File: config.mk
export PLATFORM = asap7
export DESIGN_NAME = sc_serial_frame_rx_flat
export DESIGN_NICKNAME = d
export VERILOG_FILES = /design/src/rtl/sc_serial_frame_rx_if.sv /design/src/rtl/sc_serial_frame_rx.sv /design/src/flat_wrapper.sv
export SDC_FILE = /design/constraint.sdc
export NUM_CORES = 1
export LEC_CHECK = 0
export BUFFER_PORTS_ARGS = -buffer_cell BUFx2_ASAP7_75t_R
export CAP_MARGIN = 30
export CELL_PAD_IN_SITES_DETAIL_PLACEMENT = 1
export CELL_PAD_IN_SITES_GLOBAL_PLACEMENT = 2
export CORE_MARGIN = 1
export CORE_UTILIZATION = 42
export CORNER = TC
export CTS_CLUSTER_SIZE = 40
export DETAILED_ROUTE_END_ITERATION = 8
export GPL_TIMING_DRIVEN = 0
export PLACE_DENSITY_LB_ADDON = 0.1
export SLEW_MARGIN = 20
export SYNTH_ARGS = -nofsm -noshare
export SYNTH_HDL_FRONTEND = slang
export SYNTH_SLANG_ARGS = --single-unit
File: constraint.sdc
# times in ps, capacitances in fF
create_clock -name Clk_ik -period 470 [get_ports Clk_ik]
set_input_delay 47 -clock Clk_ik [delete_from_list [all_inputs] [get_ports Clk_ik]]
set_output_delay 47 -clock Clk_ik [all_outputs]
set_load 1 [all_outputs]
File: src/rtl/sc_serial_frame_rx_if.sv
// rtl/sc_serial_frame_rx_if.sv - serial line, strobes and received-word outputs of the slow-control receiver
interface sc_serial_frame_rx_if;
    logic        BitEn_i;
    logic        Rx_i;
    logic        resetflags_i;
    logic [31:0] data_ob32;
    logic        newdata_o;
    logic        ParityErr_o;
    logic        FrameErr_o;
    logic        SerialLinkUp_o;
    logic        RxLocked_o;

    modport master (
        output BitEn_i, Rx_i, resetflags_i,
        input  data_ob32, newdata_o, ParityErr_o, FrameErr_o, SerialLinkUp_o, RxLocked_o
    );

    modport slave (
        input  BitEn_i, Rx_i, resetflags_i,
        output data_ob32, newdata_o, ParityErr_o, FrameErr_o, SerialLinkUp_o, RxLocked_o
    );
endinterface

File: src/rtl/sc_serial_frame_rx.sv
// rtl/sc_serial_frame_rx.sv - slow-control serial frame receiver with parity/framing checks and link qualification
module sc_serial_frame_rx #(
    parameter int LINKUP_FRAMES = 4,
    parameter int ERR_LIMIT     = 2,
    parameter int TIMEOUT_BITS  = 4096
) (
    input logic                 Clk_ik,
    input logic                 Rst_irn,
    sc_serial_frame_rx_if.slave sc
);
    localparam int GW = $clog2(LINKUP_FRAMES + 1);
    localparam int EW = $clog2(ERR_LIMIT + 1);
    localparam int TW = $clog2(TIMEOUT_BITS + 1);
    localparam logic [GW-1:0] GOOD_MAX = GW'(LINKUP_FRAMES);
    localparam logic [EW-1:0] ERR_MAX  = EW'(ERR_LIMIT);
    localparam logic [TW-1:0] TO_MAX   = TW'(TIMEOUT_BITS);

    typedef enum logic [2:0] {HUNT, IDLE, DATA, PARITY, STOP} state_t;

    state_t        state, state_nxt;
    logic [31:0]   shreg, shreg_nxt;
    logic [4:0]    bitcnt, bitcnt_nxt;
    logic          par_bit, par_bit_nxt;
    logic [31:0]   data_q;
    logic          newdata_q, parity_err_q, frame_err_q, link_q, link_nxt;
    logic [GW-1:0] goodcnt, goodcnt_nxt;
    logic [EW-1:0] errcnt, errcnt_nxt;
    logic [TW-1:0] tocnt, tocnt_nxt;
    logic          frame_good, frame_bad_par, frame_bad_stop;

    always_comb begin
        state_nxt      = state;
        shreg_nxt      = shreg;
        bitcnt_nxt     = bitcnt;
        par_bit_nxt    = par_bit;
        frame_good     = 1'b0;
        frame_bad_par  = 1'b0;
        frame_bad_stop = 1'b0;
        if (sc.BitEn_i) begin
            case (state)
                HUNT: if (sc.Rx_i) state_nxt = IDLE;
                IDLE: if (!sc.Rx_i) begin
                    state_nxt  = DATA;
                    bitcnt_nxt = 5'd31;
                end
                DATA: begin
                    shreg_nxt = {shreg[30:0], sc.Rx_i};
                    if (bitcnt == 5'd0) state_nxt = PARITY;
                    else bitcnt_nxt = bitcnt - 5'd1;
                end
                PARITY: begin
                    par_bit_nxt = sc.Rx_i;
                    state_nxt   = STOP;
                end
                STOP: begin
                    // A bad stop bit means we may be misaligned, so resynchronise from HUNT
                    if (sc.Rx_i) begin
                        state_nxt = IDLE;
                        if ((^shreg) == par_bit) frame_good = 1'b1;
                        else frame_bad_par = 1'b1;
                    end else begin
                        state_nxt      = HUNT;
                        frame_bad_stop = 1'b1;
                    end
                end
                default: state_nxt = HUNT;
            endcase
        end
    end

    always_comb begin
        goodcnt_nxt = goodcnt;
        errcnt_nxt  = errcnt;
        tocnt_nxt   = tocnt;
        link_nxt    = link_q;
        if (sc.BitEn_i) begin
            if (frame_good) begin
                tocnt_nxt  = '0;
                errcnt_nxt = '0;
                if (goodcnt < GOOD_MAX) goodcnt_nxt = goodcnt + GW'(1);
                if (goodcnt_nxt == GOOD_MAX) link_nxt = 1'b1;
            end else begin
                if (tocnt < TO_MAX) tocnt_nxt = tocnt + TW'(1);
                if (frame_bad_par || frame_bad_stop) begin
                    goodcnt_nxt = '0;
                    if (errcnt < ERR_MAX) errcnt_nxt = errcnt + EW'(1);
                    if (errcnt_nxt == ERR_MAX) link_nxt = 1'b0;
                end
                // Re-evaluated on every enable while saturated, so the link cannot recover without good frames
                if (tocnt_nxt == TO_MAX) begin
                    link_nxt    = 1'b0;
                    goodcnt_nxt = '0;
                end
            end
        end
    end

    always_ff @(posedge Clk_ik or negedge Rst_irn) begin
        if (!Rst_irn) begin
            state        <= HUNT;
            shreg        <= '0;
            bitcnt       <= '0;
            par_bit      <= 1'b0;
            data_q       <= '0;
            newdata_q    <= 1'b0;
            parity_err_q <= 1'b0;
            frame_err_q  <= 1'b0;
            link_q       <= 1'b0;
            goodcnt      <= '0;
            errcnt       <= '0;
            tocnt        <= '0;
        end else begin
            state     <= state_nxt;
            shreg     <= shreg_nxt;
            bitcnt    <= bitcnt_nxt;
            par_bit   <= par_bit_nxt;
            newdata_q <= frame_good;
            link_q    <= link_nxt;
            goodcnt   <= goodcnt_nxt;
            errcnt    <= errcnt_nxt;
            tocnt     <= tocnt_nxt;
            if (frame_good) data_q <= shreg;
            if (sc.resetflags_i) begin
                parity_err_q <= 1'b0;
                frame_err_q  <= 1'b0;
            end else begin
                if (frame_bad_par) parity_err_q <= 1'b1;
                if (frame_bad_stop) frame_err_q <= 1'b1;
            end
        end
    end

    assign sc.data_ob32      = data_q;
    assign sc.newdata_o      = newdata_q;
    assign sc.ParityErr_o    = parity_err_q;
    assign sc.FrameErr_o     = frame_err_q;
    assign sc.SerialLinkUp_o = link_q;
    assign sc.RxLocked_o     = (state != HUNT);
endmodule
File: src/flat_wrapper.sv
// flat-port wrapper written by rule: the top's interface ports become plain ports
module sc_serial_frame_rx_flat 
#(
    parameter int LINKUP_FRAMES = 4,
    parameter int ERR_LIMIT     = 2,
    parameter int TIMEOUT_BITS  = 4096
)
  (Clk_ik, Rst_irn, sc_BitEn_i, sc_Rx_i, sc_resetflags_i, sc_data_ob32, sc_newdata_o, sc_ParityErr_o, sc_FrameErr_o, sc_SerialLinkUp_o, sc_RxLocked_o);
  sc_serial_frame_rx_if sc_i ();
  input logic Clk_ik;
  input logic Rst_irn;
  input wire logic [$bits(sc_i.BitEn_i)-1:0] sc_BitEn_i;
  input wire logic [$bits(sc_i.Rx_i)-1:0] sc_Rx_i;
  input wire logic [$bits(sc_i.resetflags_i)-1:0] sc_resetflags_i;
  output wire logic [$bits(sc_i.data_ob32)-1:0] sc_data_ob32;
  output wire logic [$bits(sc_i.newdata_o)-1:0] sc_newdata_o;
  output wire logic [$bits(sc_i.ParityErr_o)-1:0] sc_ParityErr_o;
  output wire logic [$bits(sc_i.FrameErr_o)-1:0] sc_FrameErr_o;
  output wire logic [$bits(sc_i.SerialLinkUp_o)-1:0] sc_SerialLinkUp_o;
  output wire logic [$bits(sc_i.RxLocked_o)-1:0] sc_RxLocked_o;
  assign sc_i.BitEn_i = sc_BitEn_i;
  assign sc_i.Rx_i = sc_Rx_i;
  assign sc_i.resetflags_i = sc_resetflags_i;
  assign sc_data_ob32 = sc_i.data_ob32;
  assign sc_newdata_o = sc_i.newdata_o;
  assign sc_ParityErr_o = sc_i.ParityErr_o;
  assign sc_FrameErr_o = sc_i.FrameErr_o;
  assign sc_SerialLinkUp_o = sc_i.SerialLinkUp_o;
  assign sc_RxLocked_o = sc_i.RxLocked_o;
  sc_serial_frame_rx #(.LINKUP_FRAMES(LINKUP_FRAMES), .ERR_LIMIT(ERR_LIMIT), .TIMEOUT_BITS(TIMEOUT_BITS)) u_core (.Clk_ik(Clk_ik), .Rst_irn(Rst_irn), .sc(sc_i));
endmodule
==> results of run 1 <==
state kept, by name (all words and copies together), names as in the netlist, 2 cells and up:
| register | flops |
|---|---|
| u_core.tocnt | 13 |
| u_core.goodcnt | 3 |
| u_core.errcnt | 2 |
| u_core.shreg | 32 |
| u_core.bitcnt | 5 |
| u_core.state | 3 |
| u_core.sc.data_ob32 | 32 |
per-layer routing:
| metal | vias to the layer above | GRT usage, % |
|---|---|---|
| M1 | 1806 | - |
| M2 | 2762 | 17.1 |
| M3 | 152 | 15.9 |
| M4 | 41 | 1.43 |
| M5 | 0 | 2.62 |
| M6 | 0 | 0 |
| M7 | - | 0 |
cells by family (layout without fill, tap and decap cells):
kind of cell,count (synthesis),after routing,share of synthesized area (%)
buffers and inverters,84,145,6.35
AO/OA/AOI/OAI,112,112,17.5
flip-flops,95,95,49.6
other,1,95,0.0603
AND/OR/NAND/NOR,143,143,18.1
XOR/XNOR,38,38,8.42
cell type report:
class	instances	area share [%]
buffer	29	2.57
clock buffer	12	1.65
clock inverter	4	0.377
inverter	55	2.85
multi-input combinational	293	37.6
sequential	95	42.4
tap	96	3.29
tie	95	4.89
timing repair buffer	45	4.48
through the flow:
step / setup slack, ps / total power [W] / hold WS (ps) / instances / area, µm²
final: 41.8 / 0.000865 / 9.42 / 724 / 85.0
after global routing: 26.9 / 0.000903 / 5.23 / 724 / 85.0
after CTS: 37.8 / 0.000871 / 6.29 / 724 / 85.0
after detailed placement: 41.4 / 0.000731 / 58.4 / 704 / 83.0
after global placement: 43.9 / 0.000725 / 57.8 / 702 / 82.3
after floorplan: 75.6 / 0.000665 / 25.8 / 567 / 76.7
worst max-delay path by stage:
stage / cells past startpoint / endpoint / from
CTS: 9 / u_core.tocnt[8]$_DFFE_PN0P_ / u_core.shreg[30]$_DFFE_PN0P_
global placement: 9 / u_core.tocnt[2]$_DFFE_PN0P_ / u_core.shreg[30]$_DFFE_PN0P_
floorplan: 9 / u_core.goodcnt[2]$_DFFE_PN0P_ / u_core.tocnt[5]$_DFFE_PN0P_
finish: 9 / u_core.tocnt[8]$_DFFE_PN0P_ / u_core.shreg[30]$_DFFE_PN0P_
detailed placement: 9 / u_core.tocnt[8]$_DFFE_PN0P_ / u_core.shreg[30]$_DFFE_PN0P_
global route: 9 / u_core.tocnt[8]$_DFFE_PN0P_ / u_core.shreg[30]$_DFFE_PN0P_
power by group through the flow:
stage          Combinational (W)  Sequential (W)  Clock [W]
2_1_floorplan           0.000350        0.000316          0
5_1_grt                 0.000433        0.000319   0.000151
4_1_cts                 0.000410        0.000315   0.000145
6_report                0.000408        0.000315   0.000141
3_3_place_gp            0.000403        0.000322          0
3_5_place_dp            0.000409        0.000322          0
cell usage after synthesis (all sizes together):
cell type	instances
AND2	7
AND3	77
AND4	5
AO21	13
AO22	3
AO221	1
AO32	1
AOI21	67
BUF	29
DFFASRHQN	95
INV	55
NAND2	16
NAND3	1
NOR2	5
OA21	13
OA211	3
OA22	1
OAI21	7
OAI22	3
OR2	4
OR3	11
OR4	10
OR5	7
TIEHI	1
XNOR2	29
XOR2	9
what timing repair did:
| item | in CTS | in global routing |
|---|---|---|
| gates resized for setup | 0 | 0 |
| setup buffers | 0 | 0 |
| hold buffers | 4 | 0 |
| endpoints found under the hold margin | 24 | 0 |
| setup endpoints to repair | 0 | 0 |
worst max-delay path, cell delays in order, from the launching register on:
cell         delay [ps]
DFFASRHQNx1          82
XOR2x2               45
XNOR2x2              35
XNOR2x2              27
XNOR2x2              31
XNOR2x1              22
XNOR2x2              51
NAND2x2              35
BUFx2                45
AND3x1               32
==> results.txt, run 1 <==
R2R depth: 9
# nets final: 628
Outcome: finished, final reports clean
Minimum period implied by the final worst setup slack: 428 ps
Synth Register Bits: 95
Gr ovfl total: 0
Vias in the first global route: 4,631
Comb power frac: 47.2%
Synth Warn #: 1
Hold path startpoint: sc_resetflags_i
Gpl congestion: 0.520
Slew margin rel.: 77.2%
CORE AREA: 169 µm²
GRT Overall Usage: 7.60%
Htree depth: 3
Post-synthesis sequential area ratio: 49.6%
Share of layout cells above drive strength 1: 25.5%
Syn_area_per_cell: 0.153 µm²
Clock transition at path regs: 29 ps
Psw: 0.000368 W
Most frequent cells in the layout: 95 x DFFASRHQNx1, 95 x TIEHIx1, 77 x AND3x1
FF/Latch Area: 36.0 µm²
Antenna-violating nets left: 0
Hold Crit Class: in -> reg
Num CTS Buffers: 9
Reg2Reg Capture Point: u_core.tocnt[8]$_DFFE_PN0P_
Vias per inst: 6.58
Peak VDD IR: 4970 µV
DRC: 0
Die area: 229 µm²
Wire per inst: 1.88 µm
Worst-Skew Late Latency: 66 ps
Arrival @ worst endpoint: 477 ps
Internal power: 0.000497 W
Clk_skew: 5.06 ps
DR iter-0 viols: 82
CP Launch Type: register
# setup viols final: 0
Highest Signal Layer: M5
Min-Delay Endpoint: u_core.sc.ParityErr_o$_DFFE_PN0P_
Setup slack, reg-to-reg: 42 ps
M4 WL post-DR: 67 µm
Worst path required time: 519 ps
Root Driver: BUFx4
Die Y-Extent: 15.1 µm
Diode count: 0
Port Buffers: 39
Largest net degree at the start of global routing: 39
Cell taking the most area after synthesis: DFFASRHQNx1
First-pass GRT wire length: 2.27 mm
Area Growth Syn to Fin: 17.1%
Switch share: 42.5%
Pre-Repair DR Iteration Count: 2
Multi-input gate area: 31.9 µm²
Hold path cells: 3
Final hold vios: 0
Max-cap violations: 0
Clock share of power: 16.4%
R2r startpoint: u_core.shreg[30]$_DFFE_PN0P_
Synth top area share: 49.6%
Crit Path Category: reg -> reg
Power density over the cells: 10,200 nW/µm²
Final Core Density: 50.2%
Setup TNS: 0 ps
Final wirelength: 1.36 mm
Synthesized instance count: 473
Die Wd: 15.1 µm
Pins Over Slew Limit: 0
CP endpoint kind: register
Fillers: 1,107
M2 Routed Length: 535 µm
Flop pwr share: 36.5%
Initial Util: 42.9%
Final period utilization: 91.1%
Clk buf depth: 2
RSZ-0062 raised after global routing: no
Mapped cell area: 72.6 µm²
Wire length on M3: 715 µm
Max Fclk: 2340 MHz
Vias: 4,761
CP max FO: 10
Tightest Pin Transition: 73.0 ps
Placement Rows: 48
Lkg Pwr: 67.7 nW
Sink Count: 95
Detailed placement HPWL: 1.01 mm
I/O pin cnt: 42
Top cells by area, synth: DFFASRHQNx1 50%, AOI21x1 11%, AND3x1 9.3%
Yosys cell types: 33
CTS tree: done
Power figures use the tool's default switching activity.
==> run 2, diff against run 1 <==
==> constraint.sdc (replaced) <==
# times in ps, capacitances in fF
create_clock -name Clk_ik -period 420 [get_ports Clk_ik]
set_input_delay 42 -clock Clk_ik [delete_from_list [all_inputs] [get_ports Clk_ik]]
set_output_delay 42 -clock Clk_ik [all_outputs]
set_load 1 [all_outputs]
==> results.txt, run 2 (synthesized netlist as in run 1, its figures left out) <==
Final wirelength: 1.38 mm (was 1.36 mm)
Die Y-Extent: 15.1 µm (unchanged)
Delay-heaviest family, CP: XOR/XNOR gates (unchanged)
Slew margin rel.: 65.8% (was 77.2%)
Pins Over Slew Limit: 0 (unchanged)
Peak VDD IR: 5510 µV (was 4970 µV)
Setup WS pre-CTS: -8.57 ps (was 41.4 ps)
Detailed placement HPWL: 1.01 mm (unchanged)
Largest net degree at the start of global routing: 39 (unchanged)
I/O pin cnt: 42 (unchanged)
FF/Latch Area: 36.0 µm² (unchanged)
Multi-input gate area: 31.9 µm² (unchanged)
Worst path required time: 468 ps (was 519 ps)
Wire per inst: 1.85 µm (was 1.88 µm)
Power density over the cells: 11,300 nW/µm² (was 10,200 nW/µm²)
CP cell instances: XNOR2x2 > XNOR2x2 > XNOR2x2 > XNOR2x2 > XNOR2x1 > XNOR2x2 > NAND2x2 > BUFx4f > AND3x1 (was XOR2x2 > XNOR2x2 > XNOR2x2 > XNOR2x2 > XNOR2x1 > XNOR2x2 > NAND2x2 > BUFx2 > AND3x1)
Fin cells: 743 (was 724)
Share of layout cells above drive strength 1: 27.7% (was 25.5%)
Final period utilization: 96.3% (was 91.1%)
Num CTS Buffers: 9 (unchanged)
Placement Rows: 48 (unchanged)
DR iter-0 viols: 84 (was 82)
Hold Crit Class: in -> async (was in -> reg)
First-pass GRT wire length: 2.27 mm (about the same)
Tightest Pin Transition: 110 ps (was 73.0 ps)
Htree depth: 3 (unchanged)
Vias in the first global route: 4,632 (was 4,631)
Gpl congestion: 0.520 (unchanged)
Die area: 229 µm² (unchanged)
Minimum period implied by the final worst setup slack: 405 ps (was 428 ps)
# setup viols final: 0 (unchanged)
Clk_skew: 4.66 ps (was 5.06 ps)
Port Buffers: 39 (unchanged)
Diode count: 0 (unchanged)
Slowest CP cell: DFFASRHQNx1 (unchanged)
# nets final: 647 (was 628)
Vias per inst: 6.54 (was 6.58)
Lkg Pwr: 71.5 nW (was 67.7 nW)
Most frequent cells in the layout: 95 x DFFASRHQNx1, 95 x TIEHIx1, 77 x AND3x1 (unchanged)
Clock transition at path regs: 29 ps (about the same)
Fillers: 1,120 (was 1,107)
Clk buf depth: 2 (unchanged)
DRC: 0 (unchanged)
R2r startpoint: u_core.shreg[0]$_DFFE_PN0P_ (was u_core.shreg[30]$_DFFE_PN0P_)
CP endpoint kind: register (unchanged)
Most frequent CP cell: XNOR2x2 (unchanged)
RSZ-0062 raised after global routing: no (unchanged)
Antenna-violating nets left: 0 (unchanged)
Max-cap violations: 0 (unchanged)
Final total power: 0.000977 W (was 0.000865 W)
Crit path from: u_core.shreg[0]$_DFFE_PN0P_ (was u_core.shreg[30]$_DFFE_PN0P_)
CP max FO: 10 (unchanged)
Vias: 4,860 (was 4,761)
Setup ws final: 15.4 ps (was 41.8 ps)
Area Growth Syn to Fin: 19.5% (was 17.1%)
Outcome: finished, final reports clean (unchanged)
Worst-Skew Late Latency: 66 ps (about the same)
GRT Overall Usage: 7.63% (was 7.60%)
Final hold vios: 0 (unchanged)
Dpl cells: 704 (unchanged)
Root Driver: BUFx4 (unchanged)
Buf/Inv on CP: 1 (unchanged)
Arrival @ worst endpoint: 453 ps (was 477 ps)
Max stage delay on crit path: 78 ps (was 82 ps)
Sink Count: 95 (unchanged)
Initial Util: 42.9% (unchanged)
Max Fclk: 2470 MHz (was 2340 MHz)
Pre-Repair DR Iteration Count: 3 (was 2)
Crit Path Category: reg -> reg (unchanged)
CP Launch Type: register (unchanged)
CORE AREA: 169 µm² (unchanged)
CTS tree: done (unchanged)
Die Wd: 15.1 µm (unchanged)
Gr ovfl total: 0 (unchanged)
[run 2: final timing paths]
path	endpoint	slack, ps	cells past startpoint
max in group asynchronous	u_core.shreg[25]$_DFFE_PN0P_	357	4
worst max-delay path	u_core.tocnt[8]$_DFFE_PN0P_	15	9
worst max register to register	u_core.tocnt[8]$_DFFE_PN0P_	15	9
worst min-delay path	u_core.sc.data_ob32[4]$_DFFE_PN0P_	3	3
min in group Clk_ik	u_core.sc.ParityErr_o$_DFFE_PN0P_	4	3
worst min register to register	u_core.sc.data_ob32[26]$_DFFE_PN0P_	56	1
[run 2: timing repair]
item                                    CTS  global route
hold buffers                              3             0
endpoints found under the setup margin    8            31
gates resized for setup                   1             1
pin swaps                                 0             2
endpoints found under the hold margin    24             0
setup buffers                             2            18
[run 2: through the flow]
stage | TNS, ps | hold slack (ps) | cell area (µm²) | util [%]
4_1_cts | 0 | 1.29 | 85.1 | 50.3
6_report | 0 | 3.08 | 86.8 | 51.2
3_3_place_gp | -19.9 | 57.8 | 82.3 | 48.6
5_1_grt | 0 | 0.226 | 86.8 | 51.2
3_5_place_dp | -24.2 | 53.9 | 83.0 | 49.0
2_1_floorplan | 0 | 20.8 | 76.7 | -
[run 2: tightest hold or removal path, cell delays in order]
cell and delay [ps]:
BUFx2 13, BUFx4 24, BUFx16f 22
[run 2: area by class of cell]
type / instances / area share (%)
clock inverters: 4 / 0.370
plain buffers: 29 / 2.57
multi-input cells: 293 / 36.8
repair buffers: 64 / 6.32
inverters: 55 / 2.79
tie cells: 95 / 4.79
well taps: 96 / 3.23
clock buffers: 12 / 1.61
flip-flops and latches: 95 / 41.5
[run 2: power breakdown]
group,leakage (nW),internal [W],switching (W)
sequential,18.6,0.000300,0.0000494
combinational,50.8,0.000200,0.000269
clock,2.11,0.0000654,0.0000931
[run 2: routing by layer]
| metal | GRT usage, % | vias up | share of wire (%) | wire, µm |
|---|---|---|---|---|
| M7 | 0 | - | 0 | 0 |
| M1 | - | 1844 | - | - |
| M3 | 15.9 | 175 | 53 | 727 |
| M6 | 0 | 0 | 0 | 0 |
| M5 | 2.62 | 0 | 2.9 | 40 |
| M2 | 17.2 | 2802 | 39 | 535 |
| M4 | 1.43 | 39 | 5.2 | 72 |
==> run 3, diff against run 2 <==
--- a/config.mk
+++ b/config.mk
@@ -16,6 +16,7 @@
 export DETAILED_ROUTE_END_ITERATION = 8
 export GPL_TIMING_DRIVEN = 0
 export PLACE_DENSITY_LB_ADDON = 0.1
+export RECOVER_POWER = 100
 export SLEW_MARGIN = 20
 export SYNTH_ARGS = -nofsm -noshare
 export SYNTH_HDL_FRONTEND = slang
==> results.txt, run 3 (synthesized netlist as in run 1, its figures left out) <==
Most frequent cells in the layout: 95 x DFFASRHQNx1, 95 x TIEHIx1, 77 x AND3x1 (unchanged)
Wire length on M3: 727 µm (unchanged)
CORE AREA: 169 µm² (unchanged)
Wire per inst: 1.86 µm (was 1.85 µm)
Arrival @ worst endpoint: 458 ps (was 453 ps)
Dpl cell area: 83.0 µm² (unchanged)
Final period utilization: 96.8% (was 96.3%)
Gr ovfl total: 0 (unchanged)
Vias: 4,828 (was 4,860)
Gpl congestion: 0.520 (unchanged)
CTS tree: done (unchanged)
Sink Count: 95 (unchanged)
Max-cap violations: 0 (unchanged)
Final total power: 0.000974 W (was 0.000977 W)
Peak VDD IR: 5500 µV (was 5510 µV)
Clk_skew: 4.77 ps (was 4.66 ps)
Antenna-violating nets left: 0 (unchanged)
Clock share of power: 16.2% (about the same)
Lkg Pwr: 70.2 nW (was 71.5 nW)
Share of layout cells above drive strength 1: 27.5% (was 27.7%)
Largest net degree at the start of global routing: 39 (unchanged)
Detailed placement HPWL: 1.01 mm (unchanged)
CP max FO: 7 (was 10)
GRT Overall Usage: 7.63% (unchanged)
I/O pin cnt: 42 (unchanged)
Max Fclk: 2460 MHz (was 2470 MHz)
DRC: 0 (unchanged)
M4 WL post-DR: 71 µm (was 72 µm)
Switch share: 42.2% (about the same)
Pins Over Slew Limit: 0 (unchanged)
Num CTS Buffers: 9 (unchanged)
Fin Hold WS: 4.06 ps (was 3.08 ps)
Clock transition at path regs: 28 ps (was 29 ps)
Hold Crit Class: in -> reg (was in -> async)
Minimum period implied by the final worst setup slack: 406 ps (was 405 ps)
Crit Path Category: reg -> reg (unchanged)
Flop pwr share: 35.9% (was 35.8%)
M2 Routed Length: 540 µm (was 535 µm)
Highest Signal Layer: M5 (unchanged)
DR iter-0 viols: 85 (was 84)
Psw: 0.000411 W (was 0.000412 W)
# nets final: 647 (unchanged)
Port Buffers: 39 (unchanged)
Area Growth Syn to Fin: 18.7% (was 19.5%)
Worst path required time: 472 ps (was 468 ps)
# setup viols final: 0 (unchanged)
Setup TNS: 0 ps (unchanged)
Slew margin rel.: 44.1% (was 65.8%)
Clk buf depth: 2 (unchanged)
Slowest CP cell: DFFASRHQNx1 (unchanged)
Power density over the cells: 11,300 nW/µm² (about the same)
Internal power: 0.000562 W (was 0.000565 W)
Vias in the first global route: 4,632 (unchanged)
Fin cells: 743 (unchanged)
Die area: 229 µm² (unchanged)
CP Launch Type: register (unchanged)
Buf/Inv on CP: 1 (unchanged)
CP cell instances: BUFx2 > OR4x2 > OR5x1 > OR5x1 > AO32x1 > OR5x1 > AND2x2 > OAI21x1 > OA21x2 (was XNOR2x2 > XNOR2x2 > XNOR2x2 > XNOR2x2 > XNOR2x1 > XNOR2x2 > NAND2x2 > BUFx4f > AND3x1)
Die Wd: 15.1 µm (unchanged)
Vias per inst: 6.50 (was 6.54)
Root Driver: BUFx4 (unchanged)
Max stage delay on crit path: 59 ps (was 78 ps)
CP endpoint kind: register (unchanged)
Worst-Skew Late Latency: 66 ps (about the same)
Pre-Repair DR Iteration Count: 3 (unchanged)
First-pass GRT wire length: 2.27 mm (unchanged)
Final instance area: 86.2 µm² (was 86.8 µm²)
RSZ-0062 raised after global routing: no (unchanged)
Die Y-Extent: 15.1 µm (unchanged)
Outcome: finished, final reports clean (unchanged)
Htree depth: 3 (unchanged)
Placement Rows: 48 (unchanged)
Most frequent CP cell: OR5x1 (was XNOR2x2)
Diode count: 0 (unchanged)
Comb power frac: 47.9% (was 48.0%)
Tightest Pin Transition: 179 ps (was 110 ps)
Final wirelength: 1.38 mm (about the same)
Final hold vios: 0 (unchanged)
Delay-heaviest family, CP: simple AND/OR/NAND/NOR gates (was XOR/XNOR gates)
Dpl cells: 704 (unchanged)
Initial Util: 42.9% (unchanged)
==> run 3: worst paths after layout <==
check / startpoint / endpoint / slack [ps] / cells past startpoint
setup / recovery: u_core.tocnt[5]$_DFFE_PN0P_ / u_core.goodcnt[2]$_DFFE_PN0P_ / 14 / 9
hold / removal: sc_resetflags_i / u_core.sc.ParityErr_o$_DFFE_PN0P_ / 4 / 3
setup reg to reg: u_core.tocnt[5]$_DFFE_PN0P_ / u_core.goodcnt[2]$_DFFE_PN0P_ / 14 / 9
hold reg to reg: u_core.sc.data_ob32[26]$_DFFE_PN0P_ / u_core.sc.data_ob32[26]$_DFFE_PN0P_ / 56 / 1
max in group asynchronous: Rst_irn / u_core.shreg[25]$_DFFE_PN0P_ / 244 / 4
min in group asynchronous: Rst_irn / u_core.sc.data_ob32[2]$_DFFE_PN0P_ / 19 / 3
==> run 3: worst register-to-register path: stages, from the launching register on <==
cell and delay, ps:
DFFASRHQNx1 59, BUFx2 32, OR4x2 58, OR5x1 55, OR5x1 49, AO32x1 32
OR5x1 46, AND2x2 29, OAI21x1 13, OA21x2 22
==> run 3: layer usage <==
layer	GRT usage, %	vias up
M7	0	-
M3	15.9	159
M6	0	0
M4	1.43	38
M1	-	1844
M2	17.2	2787
M5	2.62	0
==> run 3: final cells by class <==
type	instances	area, µm²
Fill cell	1122	83.2
Sequential cell	95	36.0
Multi-Input combinational cell	293	31.9
Timing Repair Buffer	64	4.97
Tie cell	95	4.16
Tap cell	96	2.80
Inverter	55	2.41
Buffer	29	2.16
Clock buffer	12	1.40
Clock inverter	4	0.321
==> run 3: power groups by stage <==
| stage | clock network (W) | registers [W] | logic [W] |
|---|---|---|---|
| after detailed placement | 0 | 0.000361 | 0.000458 |
| final | 0.000158 | 0.000349 | 0.000466 |
| after global routing | 0.000169 | 0.000353 | 0.000496 |
| after floorplan | 0 | 0.000353 | 0.000391 |
| after CTS | 0.000162 | 0.000353 | 0.000459 |
| after global placement | 0 | 0.000361 | 0.000451 |
==> run 3: repair_timing <==
| action | 4_1_cts | 5_1_grt |
|---|---|---|
| hold endpoints to repair | 24 | 0 |
| pin swaps | 0 | 2 |
| setup buffers | 2 | 18 |
| hold buffers | 3 | 0 |
| endpoints found under the setup margin | 8 | 31 |
| gates resized for setup | 1 | 1 |
==> run 3: stage by stage <==
| stage | utilization, % | setup WS [ps] |
|---|---|---|
| after floorplan | - | 25.6 |
| after global placement | 48.6 | -6.12 |
| after detailed placement | 49.0 | -8.57 |
| after CTS | 50.3 | 0.723 |
| after global routing | 50.9 | 1.92 |
| final | 50.9 | 13.6 |
